$ cat src/rtl/mem_port_arbiter_pkg.sv
// mem_port_arbiter_pkg: arbiter state encodings and grant IDs
package mem_port_arbiter_pkg;
  typedef enum logic [1:0] {ARB_IDLE = 2'd0, ARB_BUSY_I = 2'd1, ARB_BUSY_D = 2'd2} arb_state_t;
  typedef enum logic {GNT_I = 1'b0, GNT_D = 1'b1} gnt_t;
endpackage

$ cat src/rtl/arb_rr_pick.sv
// arb_rr_pick: 2-way round-robin picker; ports: i_elig, d_elig, last_grant -> grant_valid, grant_id
module arb_rr_pick
  import mem_port_arbiter_pkg::*;
(
  input  logic i_elig,
  input  logic d_elig,
  input  gnt_t last_grant,
  output logic grant_valid,
  output gnt_t grant_id
);
  always_comb begin
    grant_valid = i_elig | d_elig;
    grant_id    = (i_elig & d_elig) ? ((last_grant == GNT_I) ? GNT_D : GNT_I) : (i_elig ? GNT_I : GNT_D);
  end
endmodule

$ cat src/rtl/mem_port_arbiter.sv
// mem_port_arbiter: round-robin share of one memory port between fetch (i_*) and data (d_*) requesters, driving mem_*, with busy/timeout_err/num_access status
module mem_port_arbiter
  import mem_port_arbiter_pkg::*;
#(
  parameter int WORD_SIZE = 16,
  parameter int TIMEOUT   = 8
) (
  input  logic                 clk,
  input  logic                 reset_n,
  input  logic                 i_req,
  input  logic [WORD_SIZE-1:0] i_addr,
  output logic [WORD_SIZE-1:0] i_rdata,
  output logic                 i_done,
  input  logic                 d_req,
  input  logic                 d_we,
  input  logic [WORD_SIZE-1:0] d_addr,
  input  logic [WORD_SIZE-1:0] d_wdata,
  output logic [WORD_SIZE-1:0] d_rdata,
  output logic                 d_done,
  output logic                 mem_read,
  output logic                 mem_write,
  output logic [WORD_SIZE-1:0] mem_addr,
  output logic [WORD_SIZE-1:0] mem_wdata,
  input  logic [WORD_SIZE-1:0] mem_rdata,
  input  logic                 mem_ready,
  output logic                 busy,
  output logic                 timeout_err,
  output logic [WORD_SIZE-1:0] num_access
);
  localparam logic                 TO_EN   = TIMEOUT != 0;
  localparam logic [WORD_SIZE-1:0] TO_LAST = WORD_SIZE'(TIMEOUT - 1);
  arb_state_t           state, state_n;
  gnt_t                 last_grant, gid;
  logic                 gv, grant, hit, tmo, fin, we_lat;
  logic [WORD_SIZE-1:0] addr_lat, wdata_lat, wait_cnt;
  arb_rr_pick u_pick (
    .i_elig      (i_req & ~i_done),
    .d_elig      (d_req & ~d_done),
    .last_grant  (last_grant),
    .grant_valid (gv),
    .grant_id    (gid)
  );
  always_comb begin
    busy      = state != ARB_IDLE;
    grant     = ~busy & gv;
    hit       = busy & mem_ready;
    tmo       = busy & ~mem_ready & TO_EN & (wait_cnt == TO_LAST);
    fin       = hit | tmo;
    state_n   = busy ? (fin ? ARB_IDLE : state) : (gv ? ((gid == GNT_I) ? ARB_BUSY_I : ARB_BUSY_D) : ARB_IDLE);
    mem_read  = (state == ARB_BUSY_I) | ((state == ARB_BUSY_D) & ~we_lat);
    mem_write = (state == ARB_BUSY_D) & we_lat;
    mem_addr  = busy ? addr_lat : '0;
    mem_wdata = mem_write ? wdata_lat : '0;
  end
  always_ff @(posedge clk) begin
    if (!reset_n) begin
      state       <= ARB_IDLE;
      last_grant  <= GNT_D;
      addr_lat    <= '0;
      we_lat      <= 1'b0;
      wdata_lat   <= '0;
      wait_cnt    <= '0;
      i_done      <= 1'b0;
      d_done      <= 1'b0;
      i_rdata     <= '0;
      d_rdata     <= '0;
      timeout_err <= 1'b0;
      num_access  <= '0;
    end else begin
      state       <= state_n;
      i_done      <= fin & (state == ARB_BUSY_I);
      d_done      <= fin & (state == ARB_BUSY_D);
      i_rdata     <= (hit & (state == ARB_BUSY_I)) ? mem_rdata : '0;
      d_rdata     <= (hit & (state == ARB_BUSY_D) & ~we_lat) ? mem_rdata : '0;
      timeout_err <= timeout_err | tmo;
      num_access  <= num_access + WORD_SIZE'(hit);
      wait_cnt    <= busy ? wait_cnt + 1'b1 : '0;
      if (grant) begin
        last_grant <= gid;
        addr_lat   <= (gid == GNT_I) ? i_addr : d_addr;
        we_lat     <= (gid == GNT_D) & d_we;
        wdata_lat  <= (gid == GNT_D) ? d_wdata : '0;
      end
    end
  end
endmodule

$ cat config.mk
export PLATFORM = ihp-sg13g2
export DESIGN_NAME = mem_port_arbiter
export DESIGN_NICKNAME = d
export VERILOG_FILES = /design/src/rtl/mem_port_arbiter_pkg.sv /design/src/rtl/arb_rr_pick.sv /design/src/rtl/mem_port_arbiter.sv
export SDC_FILE = /design/constraint.sdc
export NUM_CORES = 1
export LEC_CHECK = 0
export CAP_MARGIN = 20
export CORE_MARGIN = 25
export CORE_UTILIZATION = 60
export CTS_CLUSTER_SIZE = 8
export DETAILED_ROUTE_END_ITERATION = 8
export DONT_BUFFER_PORTS = 1
export GPL_ROUTABILITY_DRIVEN = 0
export PLACE_DENSITY = 0.8
export SETUP_SLACK_MARGIN = 0.2
export SLEW_MARGIN = 25
export SYNTH_ARGS = -nofsm -noshare
export SYNTH_HDL_FRONTEND = slang
export SYNTH_HIERARCHICAL = 1
export SYNTH_SLANG_ARGS = --single-unit
export TNS_END_PERCENT = 10
$ cat constraint.sdc
create_clock -name clk -period 1.94 [get_ports clk]
set_clock_uncertainty 0.15 [all_clocks]
set_input_delay 0.388 -clock clk [delete_from_list [all_inputs] [get_ports clk]]
set_output_delay 0.388 -clock clk [all_outputs]
set_load 0.03 [all_outputs]
# == Word-level counts from Yosys, hierarchy flattened ==
# Index checks and enable logic that the tools add are counted.
# word_totals
mem_bits_rw,0
input_bits,70
word_cells,57
register_bits,103
out_inout_bits,86
latch_bits,0
mem_bits_ro,0
mem_count,0
# classes
addsub,2
n_reduce_logical,4
div_mod_pow,0
n_mul,0
n_mux,11
order_cmp,0
eq_ne,4
shift,0
bitwise_logic,24
# op_table
operator,count
2-to-1 mux 16 bit,4
adder 16 x 1 -> 16 bit,1
adder 16 x 1 -> 16 bit (second input constant),1
== test 16 x 3 -> 1 bit (second input constant),1
AND 1 bit,15
2-to-1 mux 2 bit,4
AND reduction 2 bit,3
inverter 1 bit,5
OR 1 bit,4
2-to-1 mux 1 bit,3
== test 2 x 1 -> 1 bit (second input constant),1
== test 2 bit (second input constant),1
inequality test 2 x 1 -> 1 bit (second input constant),1
nonzero test 2 bit,1

# == Longest topological paths before layout ==
# Gate-level depths: netlist of the first run.
# logic_depth
ltp_word,7
mapped_depth,8
depth_no_buf,6

# == By module ==
# The synthesis of the first run kept the hierarchy.
# by_module_without_submodules
module,seq_area_each_um2,area_per_inst_um2,cells_per_inst,n_inst
mem_port_arbiter,5045.8,8698.2,478,1
arb_rr_pick,0.0,25.4,3,1

# == Worst setup path after synthesis of the first run ==
# Ideal clock, no wire load.
# synth_path
path_type,input port to flip-flop
start,input d_req
end,register addr_lat[0]
path_buffers,2
stages,8
t_arrival_ns,1.258
setup_slack_ns,0.406
setup_time_ns,0.126
required_ns,1.664
path_cell_list,nor2b_1 -> inv_2 -> o21ai_1 -> buf_2 -> buf_1 -> mux2_1 -> nor2_1 -> nor3_1
# synth_via
elab_chain_cells,4
elab_cells_between_ends,6
cone_classes,mux (2); bitwise (4)
# synth_rtl
item,line,source
start: declaration,mem_port_arbiter.sv:14,"input logic d_req,"
AND 1 bit,mem_port_arbiter.sv:38,".d_elig (d_req & ~d_done),"
AND 1 bit,arb_rr_pick.sv:13,grant_id = (i_elig & d_elig) ? ((last_grant == GNT_I) ? GNT_D : GNT_I) : (i_elig ? GNT_I : GNT_D);
2-to-1 mux 1 bit,arb_rr_pick.sv:13,
via gid,mem_port_arbiter.sv:33,"gnt_t last_grant, gid;"
2-to-1 mux 16 bit,mem_port_arbiter.sv:80,addr_lat <= (gid == GNT_I) ? i_addr : d_addr;
end signal: assignment,mem_port_arbiter.sv:80,
end: declaration,mem_port_arbiter.sv:35,"logic [WORD_SIZE-1:0] addr_lat, wdata_lat, wait_cnt;"
# The timed path passes the listed nets, and every way through them passes these cells.
# A chain may end at the register's enable or synchronous reset.

# == Worst setup path in the final report of the first run ==
# layout_path
start,register state[0]
end,output mem_read
# layout_via
elab_chain_cells,3
elab_cells_between_ends,4
cone_classes,eq/ne (2); bitwise (2)
# layout_rtl
item,line,source
start: declaration,mem_port_arbiter.sv:32,"arb_state_t state, state_n;"
start signal: assignment,mem_port_arbiter.sv:70,state <= state_n;
== test 2 bit,mem_port_arbiter.sv:50,mem_read = (state == ARB_BUSY_I) | ((state == ARB_BUSY_D) & ~we_lat);
AND 1 bit,mem_port_arbiter.sv:50,
OR 1 bit (*),mem_port_arbiter.sv:50,
end: declaration,mem_port_arbiter.sv:20,"output logic mem_read,"
# Every way passes the cells marked *; elsewhere a longest branch is shown, timed or not.

==> results of run 1 <==
[report_power, final]
group | internal, mW | switching (mW)
sequential | 3.00 | 0.0523
clock | 0.636 | 0.494
combinational | 0.138 | 0.243
[sequential cells by signal, indices dropped and copies added, names as in the netlist]
signal,flops
addr_lat,16
d_rdata,16
i_rdata,16
num_access,16
wait_cnt,16
wdata_lat,16
state,2
d_done,1
i_done,1
last_grant,1
timeout_err,1
we_lat,1
[through the flow]
stage	hold WS, ps	setup WS, ps	utilization (%)	std cells	power [mW]
after floorplan	122	406	-	583	3.35
after global placement	133	342	67.1	590	3.42
after detailed placement	143	299	67.1	590	3.43
after CTS	13.9	185	72.3	635	4.59
after global routing	2.46	170	72.4	635	4.72
final	14.5	238	72.4	635	4.56
[Yosys cell counts, drive strengths merged]
master	n	area, µm²
dfrbpq	103	5050
and2	74	673
nor2	57	425
buf	35	339
a21oi	32	290
nand2	28	203
nand3	25	227
mux2	20	363
nor3	20	189
o21ai	17	154
inv	12	74.4
xnor2	8	116
nand4	7	76.2
or3	7	88.9
xor2	7	102
and4	6	87.1
nand3b	6	76.2
nor4	6	76.2
and3	4	50.8
nand2b	2	18.1
nor2b	2	18.1
or2	1	9.07
or4	1	14.5
tiehi	1	7.26
[layer usage]
layer	vias up	global-route usage [%]	routed length, µm
Metal2	1563	21.5	9570
Metal4	0	0.280	522
Metal3	67	11.8	7210
Metal5	-	0	0
Metal1	1881	-	-
[kinds of logic (layout without fill, tap and decap cells)]
group	after synthesis	in the layout	synth area share, %
multiplexers	20	20	4.16
AND/OR/NAND/NOR	246	246	25.6
other	1	103	0.0832
flip-flops	103	103	57.8
XOR/XNOR	15	15	2.50
buffers and inverters	47	99	4.74
AO/OA/AOI/OAI	49	49	5.10
[repair_timing]
action | CTS | global route
gates cloned | 0 | 0
pin swaps | 1 | 0
hold buffers | 16 | 0
setup buffers | 3 | 0
hold endpoints to repair | 32 | 0
gates resized for setup | 7 | 5
endpoints found under the setup margin | 18 | 23
[cell usage in the layout, fill, tap and decap left out, types with 18 or more instances in the layout]
cell      count
dfrbpq_1    103
and2_1       63
nand3_1      25
a21oi_1      32
mux2_1       20
nor3_1       19
nor2_1       54
tiehi       103
inv_1        18
nand2_1      28
buf_1        41
[worst max-delay path: stages (launching register included)]
cell,delay [ps]
dfrbpq_1,210
nand2b_1,140
buf_1,120
o21ai_1,370
[path summary, 6_finish.rpt]
path / start / end / slack [ps] / depth (start not counted)
min reg2reg: wdata_lat[13] / wdata_lat[13] / 150 / 2
max: state[0] / mem_read / 240 / 3
max reg2reg: num_access[4] / num_access[8] / 370 / 5
min: reset_n / state[1] / 10 / 2
[layout make-up]
type / instances / area [µm²]
Sequential cell: 103 / 5050
Inverter: 12 / 74.4
Tie cell: 103 / 748
Fill cell: 602 / 3880
Clock inverter: 9 / 49.0
Timing Repair Buffer: 61 / 601
Clock buffer: 17 / 392
Multi-Input combinational cell: 330 / 3270
==> run_results.csv, run 1 <==
group,metric,value,unit
floorplan,dieArea,29100,µm²
sta,drv_fanout,1,
setup_path,cp.arrival,1160,ps
layout,n_antenna_cell,0,
setup_path,path_class,"reg2out",
setup_path,endpoint_kind,"output pin",
global_routing,grt_first_pass_wirelength,26100,µm
sta,relSlewSlack,82.0,%
detailed_routing,drt_iter0_drc,220,
clock_tree,cts.htree.levels,4,
synthesis,syn-cell-area,8720,µm²
power,power.density,448,nW/µm²
setup_path,crit_required,1400,ps
floorplan,taps,0,
outcome,violations,"fanout limit",
power,p_leak,301,nW
placed_design,portBuffers,0,
floorplan,ios,156,
outcome,status,"complete, but fails checks",
global_routing,grt_usage,8.12,%
sta,setup_viol,0,
setup_path,cp-start-kind,"register",
floorplan,die_x,171,µm
sta,fin_crit_sh,87.8,%
synthesis,yosysSeqAreaShare,57.8,%
clock_tree,clk_pin_slew_worst_paths,40,ps
sta,drv_slew,0,
sta,fmax,587,MHz
sta,rsz0062_at_grt,"true",
clock_tree,cts_made_buffers,17,
floorplan,rows,31,
sta,setup_tns,0,ps
layout,stdcell_area,10200,µm²
placed_design,placed_area,9430,µm²
floorplan,core_area,14100,µm²
clock_tree,clockBufferDepth,2,
clock_tree,tritoncts,"done",
synthesis,synth_cells,481,
global_routing,antenna_found_initial,0,
run,maxCapViolCount,0,
floorplan,dieHeight,171,µm
layout,nets,698,
floorplan,initial_core_util,62.0,%
clock_tree,clock_latency,330,ps
clock_tree,root_buffer,"buf_4",
detailed_routing,wl_per_cell,27.2,µm
power,peakVddDrop,7940,µV
layout,drive_gt1_share,6.30,%
global_routing,grt_max_degree,17,
layout,syn_to_final_growth,16.7,%
synthesis,yosysUniqueCellTypes,33,
hold_path,worstHoldPathType,"in2reg",
synthesis,ys_ff_latch,103,
sta,tightest_slew,451,ps
sta,hold_violations,0,
synthesis,yosysWarnings,4,
synthesis,synth.avg_cell_area,18.1,µm²
detailed_routing,drt-vias-per-instance,5.53,
detailed_routing,drt-total-wl,17300,µm
clock_tree,cts.sinks,103,
detailed_routing,dr.pass1.iters,4,
global_routing,grt_pass1_vias,3575,
detailed_routing,num_vias,3511,
setup_path,critPathMaxFanout,4,
sta,fin_crit,1700,ps
detailed_routing,drc,0,
global_routing,gr-total-overflow,0,
placed_design,place_hpwl,13800,µm
detailed_routing,drt.antenna.violating_nets,0,
Note: power is estimated with default switching activity, not from simulation.
==> run 2: changes to the inputs <==
--- a/config.mk
+++ b/config.mk
@@ -7,12 +7,11 @@
 export LEC_CHECK = 0
 export CAP_MARGIN = 20
 export CORE_MARGIN = 25
-export CORE_UTILIZATION = 60
+export CORE_UTILIZATION = 45
 export CTS_CLUSTER_SIZE = 8
 export DETAILED_ROUTE_END_ITERATION = 8
 export DONT_BUFFER_PORTS = 1
 export GPL_ROUTABILITY_DRIVEN = 0
-export PLACE_DENSITY = 0.8
 export SETUP_SLACK_MARGIN = 0.2
 export SLEW_MARGIN = 25
 export SYNTH_ARGS = -nofsm -noshare
==> run_results.csv, run 2 (synthesized netlist as in run 1, its figures left out) <==
group,metric,value,unit
outcome,status,"complete, but fails checks",
outcome,violations,"fanout limit",
detailed_routing,drc,0,
hold_path,worstHoldPathType,"in2reg",
clock_tree,cts.sinks,103,
setup_path,r2r_start,"d_done",
setup_path,reg2reg_slack,350,ps
global_routing,metal4_usage,0,%
layout,stdcell_area,10400,µm²
clock_tree,clk_pin_slew_worst_paths,30,ps
floorplan,dieHeight,189,µm
sta,setup_tns,0,ps
global_routing,gr-total-overflow,0,
setup_path,cp-endpoint,"mem_wdata[10]",
global_routing,grtUsagemetal2,16.5,%
global_routing,grt_max_degree,17,
placed_design,placed_area,9430,µm²
layout,nets,690,
layout,n_antenna_cell,0,
global_routing,grt_usage,6.59,%
detailed_routing,drt_iter0_drc,238,
clock_tree,cts.htree.levels,4,
clock_tree,tritoncts,"done",
power,power.density,507,nW/µm²
floorplan,core_area,18900,µm²
sta,fin_crit,1640,ps
layout,drive_gt1_share,5.90,%
sta,drv_slew,0,
placed_design,place_hpwl,14100,µm
clock_tree,clockBufferDepth,2,
sta,drv_fanout,1,
global_routing,grt-busiest-layer,"Metal2",
sta,relSlewSlack,83.1,%
clock_tree,root_buffer,"buf_8",
detailed_routing,wl_per_cell,28.0,µm
floorplan,taps,0,
setup_path,reg2reg_to,"wdata_lat[15]",
detailed_routing,dr.pass1.iters,4,
setup_path,cp-start-kind,"register",
global_routing,metal3_usage,10.5,%
global_routing,antenna_found_initial,0,
detailed_routing,drt.antenna.violating_nets,0,
setup_path,cp.arrival,1100,ps
sta,tightest_slew,423,ps
floorplan,initial_core_util,46.2,%
detailed_routing,drt-vias-per-instance,5.45,
sta,rsz0062_at_grt,"true",
floorplan,ios,156,
setup_path,critPathMaxFanout,6,
clock_tree,clock_latency,300,ps
detailed_routing,num_vias,3418,
floorplan,rows,36,
sta,hold_violations,0,
run,maxCapViolCount,0,
setup_path,crit_path_start,"state[0]",
floorplan,dieArea,35800,µm²
power,peakVddDrop,5280,µV
placed_design,portBuffers,0,
floorplan,die_x,189,µm
sta,fmax,610,MHz
detailed_routing,drt-total-wl,17600,µm
global_routing,grt_pass1_vias,3490,
clock_tree,cts_made_buffers,17,
setup_path,rr_worst_depth,8,
global_routing,grt_first_pass_wirelength,26000,µm
power,p_leak,588,nW
sta,setup_viol,0,
layout,syn_to_final_growth,19.5,%
layout,nFillCells,1007,
setup_path,crit_required,1400,ps
setup_path,endpoint_kind,"output pin",
sta,fin_crit_sh,84.5,%
setup_path,path_class,"reg2out",
layout,final_cell_mix,"dfrbpq_1, tiehi, and2_1",
## run 2: worst min-delay path by stage
stage,start,end,slack (ps),cells after the start
3_5_place_dp,wdata_lat[12],wdata_lat[12],140,2
3_3_place_gp,wdata_lat[7],wdata_lat[7],130,2
5_1_grt,mem_rdata[11],d_rdata[11],1,1
2_1_floorplan,wdata_lat[0],wdata_lat[0],120,2
4_1_cts,mem_rdata[7],d_rdata[7],2,1
6_report,mem_rdata[7],d_rdata[7],30,1
## run 2: layer usage
| metal | wire, µm | up-vias |
|---|---|---|
| Metal1 | - | 1861 |
| Metal2 | 9380 | 1508 |
| Metal3 | 7850 | 49 |
| Metal4 | 330 | 0 |
| Metal5 | 0 | - |
## run 2: cell type report
type	instances	area, µm²	area share [%]
clock inverter	9	49.0	0.470
tie	103	748	7.17
inverter	12	74.4	0.714
clock buffer	17	749	7.19
multi-input combinational	330	3270	31.3
sequential	103	5050	48.4
timing repair buffer	53	490	4.70
## run 2: power breakdown
group          internal, mW  switching [mW]
Combinational         0.130           0.237
Clock                  1.25           0.612
Sequential             3.01          0.0514
Total                  4.38           0.901
## run 2: stage by stage
step                cells  worst slack, ps  utilization, %  hold WS [ps]  total power [mW]
floorplan             583              406               -           122              3.35
global placement      588              261            49.9           134              3.42
detailed placement    588              236            49.9           137              3.43
CTS                   627              207            55.2          1.64              5.32
global route          627              182            55.2          1.01              5.45
finish                627              302            55.2          27.0              5.28
## run 2: critical path: stages, from the launching register on
cell and delay (ps):
dfrbpq_1 200, nand2b_1 130, nor2_2 110, buf_1 150, and2_1 220
## run 2: repair_timing
action / 4_1_cts / 5_1_grt
endpoints found under the setup margin: 10 / 9
hold buffers: 10 / 0
pin swaps: 1 / 0
hold endpoints to repair: 19 / 0
setup buffers: 3 / 0
resized for setup: 6 / 1
==> run 3: changes to the inputs <==
==> constraint.sdc (replaced) <==
create_clock -name clk -period 1.4 [get_ports clk]
set_clock_uncertainty 0.15 [all_clocks]
set_input_delay 0.28 -clock clk [delete_from_list [all_inputs] [get_ports clk]]
set_output_delay 0.28 -clock clk [all_outputs]
set_load 0.03 [all_outputs]
==> run_results.csv, run 3 (synthesized netlist as in run 1, its figures left out) <==
group,metric,value,unit
hold_path,worstHoldPathType,"in2reg",
clock_tree,cts.sinks,103,
global_routing,grt_usage,7.05,%
power,sw_frac_of_total,17.4,%
detailed_routing,drt_iter0_drc,308,
clock_tree,clk_pin_slew_worst_paths,30,ps
layout,drive_gt1_share,21.2,%
global_routing,gr-total-overflow,0,
power,power.internal,6.22,mW
global_routing,metal3_usage,10.9,%
floorplan,core_area,18900,µm²
setup_path,rr_worst_depth,7,
global_routing,antenna_found_initial,0,
clock_tree,cts.htree.levels,4,
layout,syn_to_final_growth,33.7,%
clock_tree,clock_latency,300,ps
sta,fin_crit_sh,102,%
sta,drv_fanout,1,
detailed_routing,wl_per_cell,27.4,µm
setup_path,path_class,"reg2out",
power,peakVddDrop,4830,µV
sta,whs,68.8,ps
placed_design,place_hpwl,14400,µm
power,p_switching,1.31,mW
hold_path,holdPathStages,3,
floorplan,die_x,189,µm
setup_path,critPathMaxFanout,5,
hold_path,min_from,"d_addr[12]",
global_routing,grt-busiest-layer,"Metal2",
sta,drv_slew,0,
detailed_routing,wl_metal2,9950,µm
floorplan,dieHeight,189,µm
outcome,violations,"fanout limit, setup timing",
floorplan,ios,156,
detailed_routing,wl_metal3,8140,µm
setup_path,cp.arrival,1000,ps
power,power.density,646,nW/µm²
power,power_frac_clock,34.2,%
detailed_routing,num_vias,3720,
power,seqPwrFrac,56.2,%
clock_tree,tritoncts,"done",
placed_design,portBuffers,0,
layout,n_antenna_cell,0,
sta,fmax,700,MHz
clock_tree,root_buffer,"buf_8",
floorplan,initial_core_util,46.2,%
sta,relSlewSlack,86.9,%
floorplan,taps,0,
outcome,status,"complete, but fails checks",
global_routing,grt_first_pass_wirelength,28300,µm
setup_path,cp-start-kind,"register",
layout,final_cell_mix,"tiehi, dfrbpq_1, and2_1",
global_routing,grt_max_degree,17,
clock_tree,clockBufferDepth,2,
setup_path,r2r_start,"state[0]",
detailed_routing,wl_metal4,672,µm
layout,final_util,61.8,%
sta,fin_crit,1430,ps
floorplan,rows,36,
clock_tree,cts_made_buffers,17,
layout,nets,748,
sta,setup_viol,10,
detailed_routing,drt-total-wl,18800,µm
detailed_routing,drt.antenna.violating_nets,0,
sta,hold_violations,0,
global_routing,metal4_usage,0.160,%
setup_path,crit_required,970,ps
run,maxCapViolCount,0,
detailed_routing,drt-vias-per-instance,5.43,
floorplan,dieArea,35800,µm²
power,p_leak,537,nW
detailed_routing,drc,0,
sta,finalWorstSetupSlack,-29.4,ps
global_routing,grt_pass1_vias,3848,
setup_path,endpoint_kind,"output pin",
sta,tightest_slew,328,ps
hold_path,min_to,"addr_lat[12]",
global_routing,grtUsagemetal2,18.0,%
layout,layout_commonest_cell,"tiehi",
sta,rsz0062_at_grt,"true",
power,combPwrFrac,9.5,%
layout,nFillCells,924,
detailed_routing,dr.pass1.iters,4,
setup_path,reg2reg_to,"d_rdata[13]",
setup_path,reg2reg_slack,80,ps
-- run 3: worst max path at each step --
stage               startpoint             end  slack, ps
global route          state[0]    mem_wdata[1]        -90
floorplan            mem_ready  num_access[15]        100
finish                state[0]   mem_wdata[11]        -30
detailed placement       d_req          we_lat        -20
CTS                   state[0]        mem_read        -70
global placement         d_req     addr_lat[9]          8
-- run 3: critical path, cell delays in order (launching register included) --
cell and delay [ps]:
dfrbpq_2 190, nand2b_1 110, nor2_2 120, buf_2 130, and2_2 160
-- run 3: cell type report --
type,count,area (µm²),area share (%)
Sequential cell,103,5070,43.4
Clock inverter,9,49.0,0.420
Tie cell,103,748,6.41
Timing Repair Buffer,111,1440,12.3
Multi-Input combinational cell,330,3530,30.3
Inverter,12,79.8,0.685
Clock buffer,17,749,6.43
-- run 3: stage by stage --
step	setup TNS (ps)	setup WS, ps	area, µm²	cells	total power, mW
final	-241	-29.4	11700	685	7.53
after global routing	-1940	-85.6	11700	685	7.79
after CTS	-542	-68.4	11400	679	7.55
after detailed placement	-55.6	-24.5	9690	614	4.80
after global placement	0	8.23	9680	612	4.79
after floorplan	0	97.8	9520	583	4.66
-- run 3: repair_timing --
item / in CTS / in global routing
pin swaps: 75 / 83
resized for setup: 87 / 34
hold endpoints to repair: 56 / 4
setup endpoints to repair: 81 / 115
hold buffers: 35 / 4
setup buffers: 4 / 2
-- run 3: metal layers --
metal   share of wire, %  vias to the layer above
Metal1                 -                     1984
Metal2                53                     1661
Metal3                43                       73
Metal4               3.6                        2
Metal5              0.12                        -
-- run 3: power by group through the flow --
stage	combinational, mW	sequential (mW)	clock, mW
after CTS	0.686	4.23	2.64
after global placement	0.526	4.27	0
after floorplan	0.407	4.26	0
after detailed placement	0.534	4.27	0
after global routing	0.792	4.24	2.75
final	0.718	4.23	2.58
